===== src/rtl/mem_ctrl_if.sv =====
// Bus bundle for mem_ctrl: core-side fetch/LSQ handshakes plus the byte-wide RAM/IO port.
// The controller uses the slave view; whatever drives the requests and the RAM uses master.
interface mem_ctrl_if;
  logic        ena;
  logic        in_rollback;
  logic        in_fetch_ena;
  logic [31:0] in_fetch_addr;
  logic        out_fetch_ready;
  logic [31:0] out_fetch_data;
  logic        in_lsq_ena;
  logic        in_lsq_iswrite;
  logic [31:0] in_lsq_addr;
  logic [2:0]  in_lsq_size;
  logic [31:0] in_lsq_write_data;
  logic        out_lsq_ready;
  logic [31:0] out_lsq_data;
  logic        io_buffer_full;
  logic [7:0]  mem_din;
  logic [7:0]  mem_dout;
  logic [31:0] mem_a;
  logic        mem_wr;

  modport slave (
    input  ena, in_rollback, in_fetch_ena, in_fetch_addr,
    input  in_lsq_ena, in_lsq_iswrite, in_lsq_addr, in_lsq_size, in_lsq_write_data,
    input  io_buffer_full, mem_din,
    output out_fetch_ready, out_fetch_data, out_lsq_ready, out_lsq_data,
    output mem_dout, mem_a, mem_wr
  );

  modport master (
    output ena, in_rollback, in_fetch_ena, in_fetch_addr,
    output in_lsq_ena, in_lsq_iswrite, in_lsq_addr, in_lsq_size, in_lsq_write_data,
    output io_buffer_full, mem_din,
    input  out_fetch_ready, out_fetch_data, out_lsq_ready, out_lsq_data,
    input  mem_dout, mem_a, mem_wr
  );
endinterface


===== src/rtl/mem_ctrl.sv =====
// Memory controller: arbitrates fetch and LSQ requests onto a byte-wide RAM/IO bus,
// serialising each access into byte transactions and assembling little-endian results.
module mem_ctrl #(
  parameter logic [1:0] IO_ADDR_HI = 2'b11
) (
  input  logic       clk,
  input  logic       rst,
  mem_ctrl_if.slave  bus
);

  typedef enum logic [1:0] {IDLE, RD, WR, WR_WAIT} state_e;

  state_e      state_q;
  logic        fetch_pend_q;
  logic [31:0] fetch_addr_q;
  logic        lsq_pend_q;
  logic        lsq_wr_q;
  logic [31:0] lsq_addr_q;
  logic [31:0] lsq_wdata_q;
  logic [2:0]  lsq_size_q;
  logic        cur_fetch_q;
  logic [31:0] base_q;
  logic [31:0] wdata_q;
  logic [31:0] asm_q;
  logic [1:0]  cnt_q;
  logic [1:0]  last_q;
  logic        reissue_q;
  logic        mem_wr_q;
  logic [7:0]  mem_dout_q;
  logic [31:0] mem_a_q;
  logic        fetch_ready_q;
  logic        lsq_ready_q;
  logic [31:0] fetch_data_q;
  logic [31:0] lsq_data_q;

  logic [1:0]  cnt_d;
  logic [31:0] cur_addr_d;
  logic [31:0] next_addr_d;
  logic [7:0]  cur_byte_d;
  logic [7:0]  next_byte_d;
  logic [31:0] asm_d;
  logic        done_d;
  logic        fetch_free_d;
  logic        lsq_free_d;

  function automatic logic [1:0] size_last(input logic [2:0] size);
    case (size)
      3'd1:    size_last = 2'd0;
      3'd2:    size_last = 2'd1;
      default: size_last = 2'd3;
    endcase
  endfunction

  function automatic logic is_io(input logic [31:0] addr);
    is_io = (addr[17:16] == IO_ADDR_HI);
  endfunction

  assign cnt_d       = cnt_q + 2'd1;
  assign cur_addr_d  = base_q + {30'b0, cnt_q};
  assign next_addr_d = base_q + {30'b0, cnt_d};
  assign cur_byte_d  = wdata_q[8*cnt_q +: 8];
  assign next_byte_d = wdata_q[8*cnt_d +: 8];
  assign asm_d       = asm_q | ({24'b0, bus.mem_din} << {cnt_q, 3'b000});
  // A request finishing on this edge frees its slot, so a same-edge pulse is latched.
  assign done_d       = (state_q == RD || state_q == WR) && !reissue_q && (cnt_q == last_q);
  assign fetch_free_d = !fetch_pend_q && !(state_q != IDLE && cur_fetch_q && !done_d);
  assign lsq_free_d   = !lsq_pend_q && !(state_q != IDLE && !cur_fetch_q && !done_d);

  always_ff @(posedge clk) begin
    if (rst) begin
      state_q       <= IDLE;
      fetch_pend_q  <= 1'b0;
      fetch_addr_q  <= '0;
      lsq_pend_q    <= 1'b0;
      lsq_wr_q      <= 1'b0;
      lsq_addr_q    <= '0;
      lsq_wdata_q   <= '0;
      lsq_size_q    <= '0;
      cur_fetch_q   <= 1'b0;
      base_q        <= '0;
      wdata_q       <= '0;
      asm_q         <= '0;
      cnt_q         <= '0;
      last_q        <= '0;
      reissue_q     <= 1'b0;
      mem_wr_q      <= 1'b0;
      mem_dout_q    <= '0;
      mem_a_q       <= '0;
      fetch_ready_q <= 1'b0;
      lsq_ready_q   <= 1'b0;
      fetch_data_q  <= '0;
      lsq_data_q    <= '0;
    end else begin
      fetch_ready_q <= 1'b0;
      lsq_ready_q   <= 1'b0;
      if (!bus.ena) begin
        // Freeze: everything holds, the write strobe drops and the byte is replayed later.
        mem_wr_q <= 1'b0;
        if (state_q == RD || state_q == WR) reissue_q <= 1'b1;
      end else begin
        reissue_q <= 1'b0;
        if (bus.in_rollback) begin
          fetch_pend_q <= 1'b0;
        end else if (bus.in_fetch_ena && fetch_free_d) begin
          fetch_pend_q <= 1'b1;
          fetch_addr_q <= bus.in_fetch_addr;
        end
        if (bus.in_lsq_ena && lsq_free_d) begin
          lsq_pend_q  <= 1'b1;
          lsq_wr_q    <= bus.in_lsq_iswrite;
          lsq_addr_q  <= bus.in_lsq_addr;
          lsq_size_q  <= bus.in_lsq_size;
          lsq_wdata_q <= bus.in_lsq_write_data;
        end
        case (state_q)
          IDLE: begin
            if (lsq_pend_q) begin
              lsq_pend_q  <= 1'b0;
              cur_fetch_q <= 1'b0;
              base_q      <= lsq_addr_q;
              wdata_q     <= lsq_wdata_q;
              last_q      <= size_last(lsq_size_q);
              cnt_q       <= 2'd0;
              asm_q       <= '0;
              mem_a_q     <= lsq_addr_q;
              if (!lsq_wr_q) begin
                state_q  <= RD;
                mem_wr_q <= 1'b0;
              end else if (is_io(lsq_addr_q) && bus.io_buffer_full) begin
                state_q  <= WR_WAIT;
                mem_wr_q <= 1'b0;
              end else begin
                state_q    <= WR;
                mem_dout_q <= lsq_wdata_q[7:0];
                mem_wr_q   <= 1'b1;
              end
            end else if (fetch_pend_q && !bus.in_rollback) begin
              fetch_pend_q <= 1'b0;
              cur_fetch_q  <= 1'b1;
              base_q       <= fetch_addr_q;
              last_q       <= 2'd3;
              cnt_q        <= 2'd0;
              asm_q        <= '0;
              mem_a_q      <= fetch_addr_q;
              mem_wr_q     <= 1'b0;
              state_q      <= RD;
            end
          end
          RD: begin
            if (cur_fetch_q && bus.in_rollback) begin
              state_q <= IDLE;
              mem_a_q <= '0;
            end else if (reissue_q) begin
              mem_a_q <= cur_addr_d;
            end else if (cnt_q == last_q) begin
              state_q <= IDLE;
              mem_a_q <= '0;
              if (cur_fetch_q) begin
                fetch_ready_q <= 1'b1;
                fetch_data_q  <= asm_d;
              end else begin
                lsq_ready_q <= 1'b1;
                lsq_data_q  <= asm_d;
              end
            end else begin
              asm_q   <= asm_d;
              cnt_q   <= cnt_d;
              mem_a_q <= next_addr_d;
            end
          end
          WR: begin
            if (reissue_q) begin
              mem_a_q    <= cur_addr_d;
              mem_dout_q <= cur_byte_d;
              mem_wr_q   <= 1'b1;
            end else if (cnt_q == last_q) begin
              state_q     <= IDLE;
              mem_a_q     <= '0;
              mem_wr_q    <= 1'b0;
              lsq_ready_q <= 1'b1;
            end else if (is_io(next_addr_d) && bus.io_buffer_full) begin
              state_q  <= WR_WAIT;
              cnt_q    <= cnt_d;
              mem_a_q  <= next_addr_d;
              mem_wr_q <= 1'b0;
            end else begin
              cnt_q      <= cnt_d;
              mem_a_q    <= next_addr_d;
              mem_dout_q <= next_byte_d;
              mem_wr_q   <= 1'b1;
            end
          end
          WR_WAIT: begin
            if (!bus.io_buffer_full) begin
              state_q    <= WR;
              mem_a_q    <= cur_addr_d;
              mem_dout_q <= cur_byte_d;
              mem_wr_q   <= 1'b1;
            end
          end
          default: state_q <= IDLE;
        endcase
      end
    end
  end

  assign bus.out_fetch_ready = fetch_ready_q;
  assign bus.out_fetch_data  = fetch_data_q;
  assign bus.out_lsq_ready   = lsq_ready_q;
  assign bus.out_lsq_data    = lsq_data_q;
  assign bus.mem_dout        = mem_dout_q;
  assign bus.mem_a           = mem_a_q;
  assign bus.mem_wr          = mem_wr_q;

endmodule


===== src/flat_wrapper.sv =====
// flat-port wrapper written by rule: the top's interface ports become plain ports
module mem_ctrl_flat 
#(
  parameter logic [1:0] IO_ADDR_HI = 2'b11
)
  (clk, rst, bus_ena, bus_in_rollback, bus_in_fetch_ena, bus_in_fetch_addr, bus_in_lsq_ena, bus_in_lsq_iswrite, bus_in_lsq_addr, bus_in_lsq_size, bus_in_lsq_write_data, bus_io_buffer_full, bus_mem_din, bus_out_fetch_ready, bus_out_fetch_data, bus_out_lsq_ready, bus_out_lsq_data, bus_mem_dout, bus_mem_a, bus_mem_wr);
  mem_ctrl_if bus_i ();
  input  logic clk;
  input  logic rst;
  input wire logic [$bits(bus_i.ena)-1:0] bus_ena;
  input wire logic [$bits(bus_i.in_rollback)-1:0] bus_in_rollback;
  input wire logic [$bits(bus_i.in_fetch_ena)-1:0] bus_in_fetch_ena;
  input wire logic [$bits(bus_i.in_fetch_addr)-1:0] bus_in_fetch_addr;
  input wire logic [$bits(bus_i.in_lsq_ena)-1:0] bus_in_lsq_ena;
  input wire logic [$bits(bus_i.in_lsq_iswrite)-1:0] bus_in_lsq_iswrite;
  input wire logic [$bits(bus_i.in_lsq_addr)-1:0] bus_in_lsq_addr;
  input wire logic [$bits(bus_i.in_lsq_size)-1:0] bus_in_lsq_size;
  input wire logic [$bits(bus_i.in_lsq_write_data)-1:0] bus_in_lsq_write_data;
  input wire logic [$bits(bus_i.io_buffer_full)-1:0] bus_io_buffer_full;
  input wire logic [$bits(bus_i.mem_din)-1:0] bus_mem_din;
  output wire logic [$bits(bus_i.out_fetch_ready)-1:0] bus_out_fetch_ready;
  output wire logic [$bits(bus_i.out_fetch_data)-1:0] bus_out_fetch_data;
  output wire logic [$bits(bus_i.out_lsq_ready)-1:0] bus_out_lsq_ready;
  output wire logic [$bits(bus_i.out_lsq_data)-1:0] bus_out_lsq_data;
  output wire logic [$bits(bus_i.mem_dout)-1:0] bus_mem_dout;
  output wire logic [$bits(bus_i.mem_a)-1:0] bus_mem_a;
  output wire logic [$bits(bus_i.mem_wr)-1:0] bus_mem_wr;
  assign bus_i.ena = bus_ena;
  assign bus_i.in_rollback = bus_in_rollback;
  assign bus_i.in_fetch_ena = bus_in_fetch_ena;
  assign bus_i.in_fetch_addr = bus_in_fetch_addr;
  assign bus_i.in_lsq_ena = bus_in_lsq_ena;
  assign bus_i.in_lsq_iswrite = bus_in_lsq_iswrite;
  assign bus_i.in_lsq_addr = bus_in_lsq_addr;
  assign bus_i.in_lsq_size = bus_in_lsq_size;
  assign bus_i.in_lsq_write_data = bus_in_lsq_write_data;
  assign bus_i.io_buffer_full = bus_io_buffer_full;
  assign bus_i.mem_din = bus_mem_din;
  assign bus_out_fetch_ready = bus_i.out_fetch_ready;
  assign bus_out_fetch_data = bus_i.out_fetch_data;
  assign bus_out_lsq_ready = bus_i.out_lsq_ready;
  assign bus_out_lsq_data = bus_i.out_lsq_data;
  assign bus_mem_dout = bus_i.mem_dout;
  assign bus_mem_a = bus_i.mem_a;
  assign bus_mem_wr = bus_i.mem_wr;
  mem_ctrl #(.IO_ADDR_HI(IO_ADDR_HI)) u_core (.clk(clk), .rst(rst), .bus(bus_i));
endmodule

===== config.mk =====
export PLATFORM = ihp-sg13g2
export DESIGN_NAME = mem_ctrl_flat
export DESIGN_NICKNAME = d
export VERILOG_FILES = /design/src/rtl/mem_ctrl_if.sv /design/src/rtl/mem_ctrl.sv /design/src/flat_wrapper.sv
export SDC_FILE = /design/constraint.sdc
export NUM_CORES = 1
export LEC_CHECK = 0
export BUFFER_PORTS_ARGS = -buffer_cell sg13g2_buf_4
export CAP_MARGIN = 20
export CORE_UTILIZATION = 58
export CTS_CLUSTER_DIAMETER = 60
export DETAILED_ROUTE_END_ITERATION = 12
export PLACE_DENSITY = 0.78
export SLEW_MARGIN = 15
export SYNTH_ARGS = -nofsm -noshare
export SYNTH_HDL_FRONTEND = slang
export SYNTH_SLANG_ARGS = --single-unit

===== constraint.sdc =====
create_clock -name clk -period 2.15 [get_ports clk]
set_input_delay 0.215 -clock clk [delete_from_list [all_inputs] [get_ports clk]]
set_output_delay 0.215 -clock clk [all_outputs]
set_load 0.005 [all_outputs]

==> impl_metrics.toml, run 1 <==
[run_status]
outcome = "completed"

[drt]
drtIter0Drc = 1001
post_drt_wl_per_cell_um = 26.6
drt-total-wl_um = 64400
drc = 0
drt-pass1-iter-count = 5
routed-via-count = 14400
antenna_left = 0
viasPerCell = 5.95

[cells_and_area]
final_area_um2 = 37100
stdcell_count = 2422
fin_nets = 2522
drive_above_1_share_pct = 12.9
antenna_cells = 0
synthToLayoutAreaGrowth_pct = 27.9

[clock_tree]
clock-root-buffer = "buf_8"
cts_buffer_depth = 3
cts.sinks = 313
cts_tree = "done"
post-cts-setup-buffers = 0
cts_made_buffers = 51
clkSlewWorstSetupHoldPaths_ps = 30
htreeDepth = 3
clk_latency_ps = 330

[place]
placed_area_um2 = 34500
dp_hpwl_um = 50800
portBuffers = 221
place.gp.congestion = 0.532
placed_cells = 2354

[sta]
fin_setup_tns_ps = 0
max_slew_margin_pct = 81.2
slew_viol_final = 0
layout_min_cycle_time_ps = 1970
fmax_mhz = 508
rsz0062_at_grt = "no"
finalHoldViolations = 0
setup_viol = 0
clock_skew_ps = 12.1
min_period_over_period_pct = 91.5
worstMarginPinSlew_ps = 471
drv_fanout = 0

[critical_path]
cp-end-kind = "flop"
critPathMaxFanout = 8
cp_common_cell = "buf_1"
required_ps = 2350
critical-path-top-delay-family = "compound AO/OA/AOI/OAI gates"
crit_chain = "o21ai_1, a221oi_1, buf_1, nand2_1, a22oi_1, buf_1, nand4_1, nor2_1, nor3_1"
cpPeakStageDelay_ps = 350
startpoint_type = "flop"
cp_slowest_cell = "a221oi_1"
critical_path_class = "flop to flop"
arrival_ps = 2170
crit_buf_inv = 2

[die]
die-width_um = 259
taps = 0
initial_core_util_pct = 59.2
row_count = 58
die_area_um2 = 66800
ios = 222
die-height_um = 259
core_area_um2 = 48900

[global_routing]
grt_start_max_net_pins = 9
grt_pass1_vias = 14500
grt_pass1_wl_um = 98300
grt.total_usage_pct = 12.4
grt_antenna_before_repair = 0
grt.overflow.total = 0

[power]
p_sw_share_pct = 16.5
internal-power_w = 0.0122
clkPwrFrac_pct = 37.5
p_seq_share_pct = 56.5
power.switching_w = 0.00240
combPwrFrac_pct = 6.1
power_density_nw_per_um2 = 393
peakVddDrop_mv = 8.83
p_leak_nw = 989

[yosys]
synth-seq-area-share_pct = 52.9
postSynthAreaPerCell_um2 = 16.1
ys_seq_elements = 313
synth_top_cell_area_share_pct = 52.9
syn_area_um2 = 29000
synth_area_leaders = "dfrbpq_1 53%, a21oi_1 9.9%, nor2_1 6.8%, nand2_1 5.9%, buf_1 3.5%"
synth_area_leader_cell = "dfrbpq_1"
ys_types = 34
postSynthCellCount = 1801
ys_warn_count = 1

[min_path]
hold_class = "primary input to flop"

[run]
cap_violations = 0
## per-stage QoR
step	setup WS, ps	power [W]	hold WS [ps]	util (%)
3_3_place_gp	254	0.00913	284	70.6
2_1_floorplan	519	0.00877	273	-
6_report	183	0.0146	58.5	75.8
5_1_grt	40.1	0.0149	21.5	75.8
4_1_cts	156	0.0146	34.9	75.7
3_5_place_dp	151	0.00915	283	70.6
## power groups by stage
stage	Combinational [W]	Sequential (W)	Clock [W]
3_5_place_dp	0.000858	0.00829	0
6_report	0.000884	0.00823	0.00545
4_1_cts	0.000866	0.00822	0.00547
2_1_floorplan	0.000531	0.00824	0
3_3_place_gp	0.000842	0.00828	0
5_1_grt	0.000973	0.00824	0.00568
## cells in the mapped netlist
| library cell | instances |
|---|---|
| nor2b_1 | 16 |
| nand3b_1 | 4 |
| nand2_1 | 237 |
| nor2_1 | 272 |
| buf_8 | 2 |
| a21o_1 | 12 |
| a22oi_1 | 42 |
| buf_2 | 27 |
| buf_1 | 141 |
| nand4_1 | 20 |
| and2_1 | 22 |
| xnor2_1 | 13 |
| a21oi_1 | 315 |
| dfrbpq_1 | 313 |
| nand3_1 | 33 |
| nor4_1 | 7 |
| o21ai_1 | 64 |
| xor2_1 | 8 |
| and4_1 | 9 |
| nor4_2 | 1 |
| a221oi_1 | 18 |
| or3_1 | 1 |
| tiehi | 1 |
| mux4_1 | 16 |
| inv_1 | 19 |
| a21oi_2 | 9 |
| nor3_1 | 49 |
| and3_1 | 7 |
| or2_1 | 3 |
| buf_4 | 2 |
| or4_1 | 1 |
| mux2_1 | 35 |
| nand2b_1 | 78 |
| nor3_2 | 4 |
## cells by family after synthesis
| kind of cell | after synthesis | synth area share (%) |
|---|---|---|
| buffers and inverters | 191 | 5.00 |
| muxes | 51 | 4.30 |
| DFF | 313 | 52.9 |
| xor gates and xnor gates | 21 | 1.05 |
| AOI/OAI and AO/OA | 460 | 15.3 |
| and+or+nand+nor | 764 | 21.4 |
| other | 1 | 0.0250 |
## what timing repair did
action,4_1_cts,5_1_grt
gates resized for setup,0,1
hold buffers,0,0
endpoints found under the setup margin,0,6
## layout by cell type (no fill, tap or decap), types with 4 or more instances in the layout
master and count:
dfrbpq_1 313, and4_1 9, buf_1 179, nor2b_1 16
nor2_1 272, buf_4 224, xnor2_1 13, nor4_1 7
a22oi_1 42, tiehi 313, nand2b_1 78, a21oi_1 314
xor2_1 8, a21oi_2 10, nor3_1 49, buf_8 11
mux4_1 16, nor3_2 4, a221oi_1 18, and2_1 22
a21o_1 12, nand3_1 33, inv_2 5, inv_1 23
nand3b_1 4, buf_2 9, nand2_1 237, o21ai_1 64
and3_1 7, mux2_1 35, nand4_1 20, buf_16 49
## tightest hold or removal path: cells and delay by family
family,cells,cell delay (ps)
buf+inv,1,60
compound gates,1,50
simple gates,1,30
## routing by layer
layer   vias to the layer above  routed length (um)  GRT usage [%]
Metal5                        -                 142              0
Metal4                       22                3260          0.381
Metal3                      533               28600           19.9
Metal2                     6545               32400           30.3
Metal1                     7316                   -              -
## worst paths after layout
kind                                                start                     end  slack (ps)  depth (start not counted)
worst max-delay path                      u_core.cnt_q[1]    u_core.bus.mem_a[31]         180                          9
worst max register to register            u_core.cnt_q[1]    u_core.bus.mem_a[31]         180                          9
worst min-delay path            bus_in_lsq_write_data[10]  u_core.lsq_wdata_q[10]          60                          3
worst min register to register     u_core.lsq_wdata_q[19]      u_core.wdata_q[19]         290                          2
## state kept, by name (all words and copies together), names as in the netlist
register                    cells
u_core.bus.out_fetch_data      32
u_core.wdata_q                 32
u_core.bus.mem_dout             8
u_core.lsq_wr_q                 1
u_core.bus.mem_wr               1
u_core.lsq_addr_q              32
u_core.bus.out_fetch_ready      1
u_core.base_q                  32
u_core.asm_q                   32
u_core.reissue_q                1
u_core.state_q                  2
u_core.cur_fetch_q              1
u_core.fetch_pend_q             1
u_core.cnt_q                    2
u_core.lsq_pend_q               1
u_core.bus.out_lsq_data        32
u_core.lsq_size_q               3
u_core.bus.mem_a               32
u_core.lsq_wdata_q             32
u_core.fetch_addr_q            32
u_core.bus.out_lsq_ready        1
u_core.last_q                   2
## cell type report
cell class                 instances  area, um2
inverter                          19        103
clock inverter                     9       58.1
tie                              313       2270
timing repair buffer             413       4660
sequential                       313      15300
fill                            2097      11900
clock buffer                      59       2460
multi-input combinational       1296      12200
Power figures use the tool's default switching activity.
==> run 2, diff against run 1 <==
==> constraint.sdc (replaced) <==
create_clock -name clk -period 2.15 [get_ports clk]
set_input_delay 0 -clock clk [delete_from_list [all_inputs] [get_ports clk]]
set_output_delay 0 -clock clk [all_outputs]
set_load 0.005 [all_outputs]
==> impl_metrics.toml, run 2 (synthesis results as in run 1) <==
[global_routing]
grt_pass1_vias = 15000
grt_antenna_before_repair = 0
grt_pass1_wl_um = 104000
grt.overflow.total = 0
grt.total_usage_pct = 13.1
grt_start_max_net_pins = 9

[power]
p_seq_share_pct = 56.0
p_leak_nw = 927
peakVddDrop_mv = 8.35
internal-power_w = 0.0122
p_sw_share_pct = 16.8
combPwrFrac_pct = 7.0
power_density_nw_per_um2 = 378
clkPwrFrac_pct = 37.0
power.switching_w = 0.00247

[sta]
clock_skew_ps = 14.0
hold_ws_ps = 103
fin_setup_tns_ps = 0
rsz0062_at_grt = "no"
finalHoldViolations = 0
setup_viol = 0
slew_viol_final = 0
fmax_mhz = 505
drv_fanout = 0
min_period_over_period_pct = 92.1
layout_min_cycle_time_ps = 1980
worstMarginPinSlew_ps = 485
max_slew_margin_pct = 80.7

[critical_path]
cp-end-kind = "flop"
reg2reg_depth = 8
critical_path_class = "flop to flop"
startpoint_type = "flop"
required_ps = 2330
critPathMaxFanout = 8
arrival_ps = 2160

[clock_tree]
clk_latency_ps = 320
cts.sinks = 313
clkSlewWorstSetupHoldPaths_ps = 30
cts_tree = "done"
htreeDepth = 3
clock-root-buffer = "buf_8"
cts_buffer_depth = 3
cts_made_buffers = 52

[cells_and_area]
fin_nets = 2636
most-common-layout-cells = "314 x a21oi_1, 313 x dfrbpq_1, 313 x tiehi, 272 x nor2_1, 237 x nand2_1"
drive_above_1_share_pct = 12.4
final_common_cell = "a21oi_1"
synthToLayoutAreaGrowth_pct = 34.2
antenna_cells = 0

[die]
core_area_um2 = 48900
die-width_um = 259
die_area_um2 = 66800
initial_core_util_pct = 59.2
ios = 222
die-height_um = 259
row_count = 58
taps = 0

[drt]
post_drt_wl_per_cell_um = 26.8
drt-total-wl_um = 68200
viasPerCell = 5.92
drtIter0Drc = 1049
antenna_left = 0
drt-pass1-iter-count = 4
routed-via-count = 15000
drc = 0

[place]
dp_hpwl_um = 51200
portBuffers = 221
place.gp.congestion = 0.545

[run]
cap_violations = 0

[min_path]
whs_path_depth = 5
hold_class = "primary input to flop"

[run_status]
outcome = "completed"
-- run 2: per-layer routing --
layer	up-vias	routed length, um	track usage [%]
Metal1	7543	-	-
Metal2	6867	34700	33.0
Metal3	609	29600	20.3
Metal4	16	3750	0.368
Metal5	-	97	0
-- run 2: cell type report --
cell class | instances | area (um2)
Multi-Input combinational cell | 1296 | 12200
Sequential cell | 313 | 15300
Inverter | 19 | 103
Fill cell | 1904 | 10100
Timing Repair Buffer | 526 | 6460
Tie cell | 313 | 2270
Clock inverter | 14 | 102
Clock buffer | 58 | 2410
-- run 2: critical path, cell delays in order (launching register included) --
cell and delay (ps):
dfrbpq_1 270, xnor2_1 180, nand2_1 140, nor2_1 170
a21oi_1 170, a21oi_1 420, buf_2 230, nand2_1 100
a21oi_1 130
-- run 2: path summary, 6_finish.rpt --
| check | startpoint | end | slack, ps |
|---|---|---|---|
| setup / recovery | u_core.cnt_q[1] | u_core.fetch_addr_q[12] | 170 |
| hold / removal | bus_io_buffer_full | u_core.state_q[0] | 100 |
| setup reg to reg | u_core.cnt_q[1] | u_core.fetch_addr_q[12] | 170 |
| hold reg to reg | u_core.lsq_wdata_q[18] | u_core.wdata_q[18] | 290 |
-- run 2: power groups by stage --
stage | Combinational (W) | Clock, W | Sequential [W]
floorplan | 0.000531 | 0 | 0.00824
global placement | 0.000845 | 0 | 0.00828
detailed placement | 0.000859 | 0 | 0.00829
CTS | 0.000997 | 0.00545 | 0.00822
global route | 0.00112 | 0.00566 | 0.00824
finish | 0.00103 | 0.00543 | 0.00823
-- run 2: stage by stage --
step / total power, W / setup WS, ps / util, % / std cells / cell area [um2]
finish: 0.0147 / 171 / 79.4 / 2539 / 38900
global route: 0.0150 / 63.5 / 79.4 / 2539 / 38900
CTS: 0.0147 / 179 / 79.4 / 2539 / 38900
detailed placement: 0.00915 / 252 / 70.6 / 2355 / 34500
global placement: 0.00913 / 312 / 70.6 / 2355 / 34500
floorplan: 0.00877 / 519 / - / 2113 / 31200
-- run 2: what timing repair did --
item                                   CTS  global route
hold buffers                           112             0
setup buffers                            0             0
endpoints found under the hold margin  138             0
resized for setup                        0             1
setup endpoints to repair                0             2
